File: config.mk
export PLATFORM = ihp-sg13g2
export DESIGN_NAME = multicycle_control_unit
export DESIGN_NICKNAME = d
export VERILOG_FILES = /design/src/rtl/mips_ctrl_pkg.sv /design/src/rtl/multicycle_control_unit_alu_decoder.sv /design/src/rtl/multicycle_control_unit.sv
export SDC_FILE = /design/constraint.sdc
export NUM_CORES = 1
export LEC_CHECK = 0
export ABC_AREA = 1
export BUFFER_PORTS_ARGS = -buffer_cell sg13g2_buf_2
export CAP_MARGIN = 20
export CORE_AREA = 25 25 88 91
export CTS_CLUSTER_DIAMETER = 30
export DETAILED_ROUTE_END_ITERATION = 8
export DIE_AREA = 0 0 113 116
export PLACE_DENSITY_LB_ADDON = 0.12
export SLEW_MARGIN = 10
export SYNTH_ARGS = -nofsm -noshare
export SYNTH_HDL_FRONTEND = slang
export SYNTH_SLANG_ARGS = --single-unit
File: constraint.sdc
create_clock -name clk -period 0.96 [get_ports clk]
set_clock_uncertainty 0.15 [all_clocks]
set_input_delay 0.048 -clock clk [delete_from_list [all_inputs] [get_ports clk]]
set_output_delay 0.048 -clock clk [all_outputs]
set_load 0.02 [all_outputs]
File: src/rtl/mips_ctrl_pkg.sv
// Shared definitions for the multicycle MIPS control path:
// FSM states, opcode/funct constants, ALUOp and ALU operation codes.
package mips_ctrl_pkg;

   typedef enum logic [3:0] {
      S_FETCH   = 4'd0,
      S_DECODE  = 4'd1,
      S_MEMADR  = 4'd2,
      S_MEMRD   = 4'd3,
      S_MEMWB   = 4'd4,
      S_MEMWR   = 4'd5,
      S_RTYPEEX = 4'd6,
      S_RTYPEWB = 4'd7,
      S_BEQEX   = 4'd8,
      S_ADDIEX  = 4'd9,
      S_ADDIWB  = 4'd10,
      S_JEX     = 4'd11
   } state_t;

   typedef enum logic [1:0] {
      ALUOP_ADD   = 2'b00,
      ALUOP_SUB   = 2'b01,
      ALUOP_FUNCT = 2'b10
   } aluop_t;

   localparam logic [5:0] OP_RTYPE = 6'b000000;
   localparam logic [5:0] OP_LW    = 6'b100011;
   localparam logic [5:0] OP_SW    = 6'b101011;
   localparam logic [5:0] OP_BEQ   = 6'b000100;
   localparam logic [5:0] OP_ADDI  = 6'b001000;
   localparam logic [5:0] OP_J     = 6'b000010;

   localparam logic [5:0] FN_ADD = 6'b100000;
   localparam logic [5:0] FN_SUB = 6'b100010;
   localparam logic [5:0] FN_AND = 6'b100100;
   localparam logic [5:0] FN_OR  = 6'b100101;
   localparam logic [5:0] FN_SLT = 6'b101010;

   localparam logic [2:0] ALU_AND = 3'b000;
   localparam logic [2:0] ALU_OR  = 3'b001;
   localparam logic [2:0] ALU_ADD = 3'b010;
   localparam logic [2:0] ALU_SUB = 3'b110;
   localparam logic [2:0] ALU_SLT = 3'b111;

endpackage

File: src/rtl/multicycle_control_unit_alu_decoder.sv
// Combinational ALU decoder: (aluop, funct) -> aluoperations.
// Unknown funct codes fall back to ADD.
module alu_decoder
   import mips_ctrl_pkg::*;
(
   input  aluop_t     aluop,
   input  logic [5:0] funct,
   output logic [2:0] aluoperations
);

   always_comb begin
      aluoperations = ALU_ADD;
      unique case (aluop)
         ALUOP_ADD: aluoperations = ALU_ADD;
         ALUOP_SUB: aluoperations = ALU_SUB;
         ALUOP_FUNCT: begin
            unique case (1'b1)
               (funct == FN_SUB): aluoperations = ALU_SUB;
               (funct == FN_AND): aluoperations = ALU_AND;
               (funct == FN_OR):  aluoperations = ALU_OR;
               (funct == FN_SLT): aluoperations = ALU_SLT;
               default:           aluoperations = ALU_ADD;
            endcase
         end
         default: aluoperations = ALU_ADD;
      endcase
   end

endmodule

File: src/rtl/multicycle_control_unit.sv
// Main control FSM of the multicycle MIPS datapath.
// Ports: opcode/funct from IR, isZero, memReady in; mux selects,
// write enables, ALUoperations, instrDone, illegalInstr out.
module multicycle_control_unit
   import mips_ctrl_pkg::*;
#(
   parameter bit USE_MEM_READY = 1'b1
) (
   input  logic       clk,
   input  logic       reset,
   input  logic [5:0] opcode,
   input  logic [5:0] funct,
   input  logic       isZero,
   input  logic       memReady,
   output logic       PCEn,
   output logic       IorD,
   output logic       MemWrite,
   output logic       IRWrite,
   output logic       RegDst,
   output logic       MemtoReg,
   output logic       RegWrite,
   output logic       ALUSrcA,
   output logic [1:0] ALUSrcB,
   output logic [1:0] PCSrc,
   output logic [2:0] ALUoperations,
   output logic       instrDone,
   output logic       illegalInstr
);

   state_t state;
   aluop_t aluop;
   logic   rdy;
   logic   pcwrite;
   logic   branch;
   logic   legal;

   assign rdy = USE_MEM_READY ? memReady : 1'b1;

   assign legal = (opcode == OP_LW)    ||
                  (opcode == OP_SW)    ||
                  (opcode == OP_RTYPE) ||
                  (opcode == OP_BEQ)   ||
                  (opcode == OP_ADDI)  ||
                  (opcode == OP_J);

   always_ff @(posedge clk) begin
      if (reset) begin
         state <= S_FETCH;
      end else begin
         unique case (state)
            S_FETCH:
               if (rdy) state <= S_DECODE;
            S_DECODE: begin
               unique case (1'b1)
                  (opcode == OP_LW),
                  (opcode == OP_SW):    state <= S_MEMADR;
                  (opcode == OP_RTYPE): state <= S_RTYPEEX;
                  (opcode == OP_BEQ):   state <= S_BEQEX;
                  (opcode == OP_ADDI):  state <= S_ADDIEX;
                  (opcode == OP_J):     state <= S_JEX;
                  default:              state <= S_FETCH;
               endcase
            end
            S_MEMADR:
               state <= (opcode == OP_SW) ? S_MEMWR : S_MEMRD;
            S_MEMRD:
               if (rdy) state <= S_MEMWB;
            S_MEMWR:
               if (rdy) state <= S_FETCH;
            S_RTYPEEX: state <= S_RTYPEWB;
            S_ADDIEX:  state <= S_ADDIWB;
            default:   state <= S_FETCH;
         endcase
      end
   end

   always_comb begin
      IorD         = 1'b0;
      MemWrite     = 1'b0;
      IRWrite      = 1'b0;
      RegDst       = 1'b0;
      MemtoReg     = 1'b0;
      RegWrite     = 1'b0;
      ALUSrcA      = 1'b0;
      ALUSrcB      = 2'b00;
      PCSrc        = 2'b00;
      aluop        = ALUOP_ADD;
      pcwrite      = 1'b0;
      branch       = 1'b0;
      instrDone    = 1'b0;
      illegalInstr = 1'b0;
      unique case (state)
         S_FETCH: begin
            ALUSrcB = 2'b01;
            IRWrite = rdy;
            pcwrite = rdy;
         end
         S_DECODE: begin
            ALUSrcB      = 2'b11;
            illegalInstr = ~legal;
         end
         S_MEMADR: begin
            ALUSrcA = 1'b1;
            ALUSrcB = 2'b10;
         end
         S_MEMRD: IorD = 1'b1;
         S_MEMWB: begin
            MemtoReg  = 1'b1;
            RegWrite  = 1'b1;
            instrDone = 1'b1;
         end
         S_MEMWR: begin
            IorD      = 1'b1;
            MemWrite  = 1'b1;
            instrDone = rdy;
         end
         S_RTYPEEX: begin
            ALUSrcA = 1'b1;
            aluop   = ALUOP_FUNCT;
         end
         S_RTYPEWB: begin
            RegDst    = 1'b1;
            RegWrite  = 1'b1;
            instrDone = 1'b1;
         end
         S_BEQEX: begin
            ALUSrcA   = 1'b1;
            aluop     = ALUOP_SUB;
            PCSrc     = 2'b01;
            branch    = 1'b1;
            instrDone = 1'b1;
         end
         S_ADDIEX: begin
            ALUSrcA = 1'b1;
            ALUSrcB = 2'b10;
         end
         S_ADDIWB: begin
            RegWrite  = 1'b1;
            instrDone = 1'b1;
         end
         S_JEX: begin
            PCSrc     = 2'b10;
            pcwrite   = 1'b1;
            instrDone = 1'b1;
         end
         default: ;
      endcase
      PCEn = pcwrite | (branch & isZero);
      // Reset overrides every enable so no write escapes an aborted state.
      if (reset) begin
         PCEn         = 1'b0;
         IRWrite      = 1'b0;
         MemWrite     = 1'b0;
         RegWrite     = 1'b0;
         instrDone    = 1'b0;
         illegalInstr = 1'b0;
      end
   end

   alu_decoder u_alu_decoder (
      .aluop         (aluop),
      .funct         (funct),
      .aluoperations (ALUoperations)
   );

endmodule
==> impl_metrics.ini, run 1 <==
[cells_and_area]
antenna_cells = 0
fin_util = 0.500
instances_no_fill = 199
largestRegisters = state (4)
drive_above_1_share = 0.432
area_delta_synth_final_pct = 84.6
largest_reg_flops = 4
regMostFlops = state
final_nets = 217
final_area_um2 = 2010

[worst_setup_path]
r2r_start = state[2]
cp_max_fo = 4
start_kind = flip-flop
crit_path_end_kind = primary output
path_class = reg -> out
required_ns = 0.76
reg2reg_to = state[2]
r2r_slack_ns = -0.17
cp.arrival_ns = 0.99
r2r_cells = 9

[timing]
rsz0062_at_grt = yes
worst_slack_ns = -0.233
worst_slew_pin_slew_ns = 0.195
maxSlewViolCount = 0
finalCriticalPeriod_ns = 1.19
max_freq_mhz = 839
hold_viol = 0
timing.slew.headroom = 0.922
setup_violations = 20
fin_crit_sh = 1.24
drv_fanout = 0

[placement]
dp_hpwl_mm = 2.93
dpl_cell_area_um2 = 1630
dp.cells = 177
gp_congestion = 0.535
numPortBuffers = 32

[cts]
cts-buffers-inserted = 3
clock-sinks = 4
cts_hold_buf = 0
ctsRootBufferMaster = buf_2
cts_buffer_depth = 2
worstSkewPairLatency_ns = 0.14
path_clk_slew_ns = 0.03
htreeDepth = 1
cts_tree = done

[drt]
drtAntennaViolNets = 0
drt_iter0_markers = 44
route.detailed.drc = 0
dr.pass1.iters = 4
wl_per_cell_um = 19.1
viasPerCell = 4.81
wirelength_mm = 3.81
route.vias.total = 957

[pwr]
power_w = 0.000741
peakVddDrop_mv = 1.78
p_leak_nw = 140
powerDensity_nw_per_um2 = 369

[logic_synthesis]
synth_cells = 115
yosysSeqAreaShare = 0.180
synth_area_per_cell_um2 = 9.45
ys_seq_elements = 4
syn_area_um2 = 1090
yosysWarnings = 1
ys_types = 18

[job]
drv_cap = 0

[status]
status = complete, but fails checks
violations = negative setup slack

[die]
core_area_um2 = 4010
tap_cells = 0
chipHeight_um = 116
io_pins = 33
die_w_um = 113
initial_core_util = 0.271
fp-row-count = 17
die-area_um2 = 13100

[global_route]
grt_max_degree = 7
grt_usage = 0.0389
grt_pass1_wl_mm = 5.64
grt_pass1_vias = 898
grt_overflow = 0
antenna_found_initial = 0

[min_path]
min_path_cells = 3
holdPathEnd = state[3]
hp-start = reset
hold_path_class = in -> reg
-- metal layers --
| layer | up-vias | routed length (um) | global-route usage |
|---|---|---|---|
| Metal3 | 25 | 1470 | 0.0535 |
| Metal2 | 413 | 2230 | 0.108 |
| Metal5 | - | 0 | 0 |
| Metal1 | 519 | - | - |
| Metal4 | 0 | 101 | 0 |
-- what timing repair did --
| action | CTS | global route |
|---|---|---|
| pin swaps | 11 | 17 |
| setup buffers | 13 | 7 |
| resized for setup | 14 | 21 |
| endpoints found under the setup margin | 21 | 21 |
-- power by group --
part	switching (W)	internal, W
clock network	0.0000407	0.0000609
logic	0.000195	0.000185
registers	0.0000120	0.000248
total	0.000248	0.000493
-- metrics by stage --
| stage | setup TNS (ns) | setup WS (ns) | hold WS (ns) |
|---|---|---|---|
| 4_1_cts | -2.29 | -0.192 | 0.00948 |
| 5_1_grt | -4.44 | -0.307 | 0.0255 |
| 6_report | -3.09 | -0.233 | 0.0121 |
| 3_3_place_gp | -0.325 | -0.0663 | 0.148 |
| 3_5_place_dp | -0.653 | -0.117 | 0.157 |
| 2_1_floorplan | -0.184 | -0.184 | -0.0462 |
-- synthesized netlist by cell type --
library cell	count	area, um2
nand2_1	16	116
nand2b_1	4	36.3
nand4_1	2	21.8
a22oi_1	1	10.8
nand2_2	5	54.4
nor2b_1	3	27.2
dfrbpq_1	4	196
o21ai_1	4	36.3
tiehi	1	7.26
inv_4	1	10.9
inv_1	19	103
or2_1	1	9.07
a21oi_1	7	63.5
nor3_1	4	36.3
nand3_1	9	81.6
nor2_1	22	160
nor2_2	8	87.1
inv_2	4	29.0
-- layout make-up --
cell class,count,area (um2)
sequential,4,203
multi-input combinational,86,811
fill,253,2000
tie,4,29.0
inverter,24,160
timing repair buffer,78,777
clock buffer,3,27.2
-- critical path, stage by stage, from the launching register on --
cell      delay, ns
dfrbpq_2       0.20
nor2_1         0.18
inv_1          0.11
nor2_2         0.08
a21oi_1        0.09
a21oi_2        0.08
buf_2          0.12
-- layout by cell type (no fill, tap or decap) --
cell type / netlist / final
a21oi_1: 7 / 4
dfrbpq_2: 0 / 4
tiehi: 1 / 4
buf_4: 0 / 1
buf_8: 0 / 9
nand2b_1: 4 / 4
inv_2: 4 / 6
nand2_1: 16 / 13
nor2_1: 22 / 12
inv_1: 19 / 16
buf_1: 0 / 37
o21ai_1: 4 / 4
nand3_1: 9 / 9
or2_1: 1 / 1
nor3_1: 4 / 3
buf_2: 0 / 34
nor2_2: 8 / 18
inv_8: 0 / 1
nand4_1: 2 / 2
nand2_2: 5 / 8
a21oi_2: 0 / 3
nor2b_1: 3 / 3
inv_4: 1 / 1
nor3_2: 0 / 1
a22oi_1: 1 / 1
-- kinds of logic (layout without fill, tap and decap cells) --
| group | after synthesis | after routing | synth area share |
|---|---|---|---|
| AOI/OAI and AO/OA | 12 | 12 | 0.102 |
| buffers and inverters | 24 | 105 | 0.132 |
| DFF | 4 | 4 | 0.180 |
| other | 1 | 4 | 0.00668 |
| and+or+nand+nor | 74 | 74 | 0.579 |
-- worst max-delay path by stage --
| stage | startpoint | cells past startpoint | slack [ns] | to |
|---|---|---|---|---|
| 6_report | state[0] | 6 | -0.23 | PCEn |
| 3_5_place_dp | state[0] | 7 | -0.12 | illegalInstr |
| 2_1_floorplan | state[2] | 6 | -0.18 | ALUoperations[0] |
| 4_1_cts | state[1] | 8 | -0.19 | ALUoperations[0] |
| 3_3_place_gp | state[0] | 7 | -0.07 | illegalInstr |
| 5_1_grt | state[1] | 8 | -0.31 | ALUoperations[0] |
(Power assumes the default switching activity.)
==> run 2, diff against run 1 <==
--- a/config.mk
+++ b/config.mk
@@ -12,6 +12,7 @@
 export CTS_CLUSTER_DIAMETER = 30
 export DETAILED_ROUTE_END_ITERATION = 8
 export DIE_AREA = 0 0 113 116
+export HOLD_SLACK_MARGIN = 0.1
 export PLACE_DENSITY_LB_ADDON = 0.12
 export SLEW_MARGIN = 10
 export SYNTH_ARGS = -nofsm -noshare
==> impl_metrics.ini, run 2 (synthesized netlist as in run 1, its figures left out) <==
[status]
status = complete, but fails checks
violations = negative setup slack

[cells_and_area]
largest_reg_flops = 4
final_nets = 221
drive_above_1_share = 0.443
layout_common_cells = buf_2 (37), buf_1 (33), nor2_2 (18)
layout_commonest_cell = buf_2
fin_util = 0.521
largestRegisters = state (4)
regMostFlops = state
antenna_cells = 0
area_delta_synth_final_pct = 92.2

[cts]
worstSkewPairLatency_ns = 0.14
path_clk_slew_ns = 0.03
htreeDepth = 1
cts-buffers-inserted = 3
cts_tree = done
ctsRootBufferMaster = buf_2
cts_buffer_depth = 2
clock-sinks = 4

[worst_setup_path]
cp.arrival_ns = 0.98
required_ns = 0.76
r2r_start = state[2]
reg2reg_to = state[2]
start_kind = flip-flop
crit_path_end_kind = primary output
r2r_slack_ns = -0.18
cp_max_fo = 4
r2r_cells = 8
path_class = reg -> out

[placement]
gp_congestion = 0.535
dp_hpwl_mm = 2.93
numPortBuffers = 32

[pwr]
internal_power_w = 0.000502
p_comb_frac = 0.516
seqPwrFrac = 0.345
clkPwrFrac = 0.139
peakVddDrop_mv = 3.52
switching_power_w = 0.000247
powerDensity_nw_per_um2 = 359
power_w = 0.000749
p_leak_nw = 135
switching_share = 0.329

[min_path]
hp-start = opcode[3]
min_path_cells = 6
holdPathEnd = state[3]
hold_path_class = in -> reg

[timing]
worst_slack_ns = -0.218
setup_tns_ns = -3.05
drv_fanout = 0
setup_violations = 20
hold_viol = 0
timing.slew.headroom = 0.926
rsz0062_at_grt = yes
fin_crit_sh = 1.23
maxSlewViolCount = 0
worst_slew_pin_slew_ns = 0.185
finalCriticalPeriod_ns = 1.18
max_freq_mhz = 849

[global_route]
grt_max_degree = 7
grt_pass1_vias = 910
antenna_found_initial = 0
grt_pass1_wl_mm = 5.62
grt_overflow = 0
grt_usage = 0.0384

[job]
drv_cap = 0

[drt]
drtAntennaViolNets = 0
dr.pass1.iters = 4
dr_wl_metal3_mm = 1.49
route.vias.total = 950
route.detailed.drc = 0
route.metal4.wl_um = 74
wirelength_mm = 3.81
wl_per_cell_um = 18.8
viasPerCell = 4.68
wl_metal2_mm = 2.24
drt_iter0_markers = 39

[die]
core_area_um2 = 4010
io_pins = 33
fp-row-count = 17
tap_cells = 0
initial_core_util = 0.271
chipHeight_um = 116
die-area_um2 = 13100
die_w_um = 113
==> run 2: cell count changes in the layout (fill, tap and decap cells not counted), sizes merged <==
cell | before | now
buf | 81 | 82
dlygate4sd3 | 0 | 3
==> run 2: metal layers <==
layer   GRT usage  share of wire  vias to the layer above
Metal5          0              0                        -
Metal4          0          0.019                        0
Metal2      0.104           0.59                      409
Metal3     0.0546           0.39                       12
Metal1          -              -                      529
==> run 2: what timing repair did <==
| item | in CTS | in global routing |
|---|---|---|
| setup endpoints to repair | 21 | 21 |
| gates resized for setup | 14 | 26 |
| hold endpoints to repair | 4 | 0 |
| setup buffers | 13 | 8 |
| pin swaps | 11 | 17 |
| hold buffers | 3 | 0 |
==> run 2: how the worst max path moves through the flow <==
| stage | start | slack [ns] | to |
|---|---|---|---|
| 2_1_floorplan | state[2] | -0.18 | ALUoperations[0] |
| 3_3_place_gp | state[0] | -0.07 | illegalInstr |
| 3_5_place_dp | state[0] | -0.12 | illegalInstr |
| 4_1_cts | state[1] | -0.19 | ALUoperations[0] |
| 5_1_grt | state[1] | -0.29 | instrDone |
| 6_report | state[0] | -0.22 | PCEn |
==> run 2: worst max-delay path: stages (launching register included) <==
cell	delay, ns
dfrbpq_2	0.20
nor2_1	0.17
inv_1	0.11
nor2_2	0.07
a21oi_1	0.09
a21oi_2	0.08
buf_2	0.12
==> run 2: final cells by class <==
type / count / area, um2
tie: 4 / 29.0
sequential: 4 / 203
clock buffer: 3 / 27.2
fill: 255 / 1920
inverter: 24 / 152
timing repair buffer: 82 / 871
multi-input combinational: 86 / 806
==> run 2: metrics by stage <==
| stage | worst slack (ns) | std cells | hold slack [ns] | area (um2) |
|---|---|---|---|---|
| after floorplan | -0.184 | 118 | -0.0462 | 1140 |
| after global placement | -0.0663 | 177 | 0.148 | 1630 |
| after detailed placement | -0.117 | 177 | 0.157 | 1630 |
| after CTS | -0.192 | 195 | 0.100 | 1860 |
| after global routing | -0.286 | 203 | 0.134 | 2090 |
| final | -0.218 | 203 | 0.0978 | 2090 |
==> run 2: power groups by stage <==
stage / registers (W) / logic (W) / clock network [W]
2_1_floorplan: 0.000259 / 0.000152 / 0
3_3_place_gp: 0.000260 / 0.000265 / 0
3_5_place_dp: 0.000261 / 0.000267 / 0
4_1_cts: 0.000257 / 0.000325 / 0.000107
5_1_grt: 0.000259 / 0.000421 / 0.000118
6_report: 0.000259 / 0.000386 / 0.000104
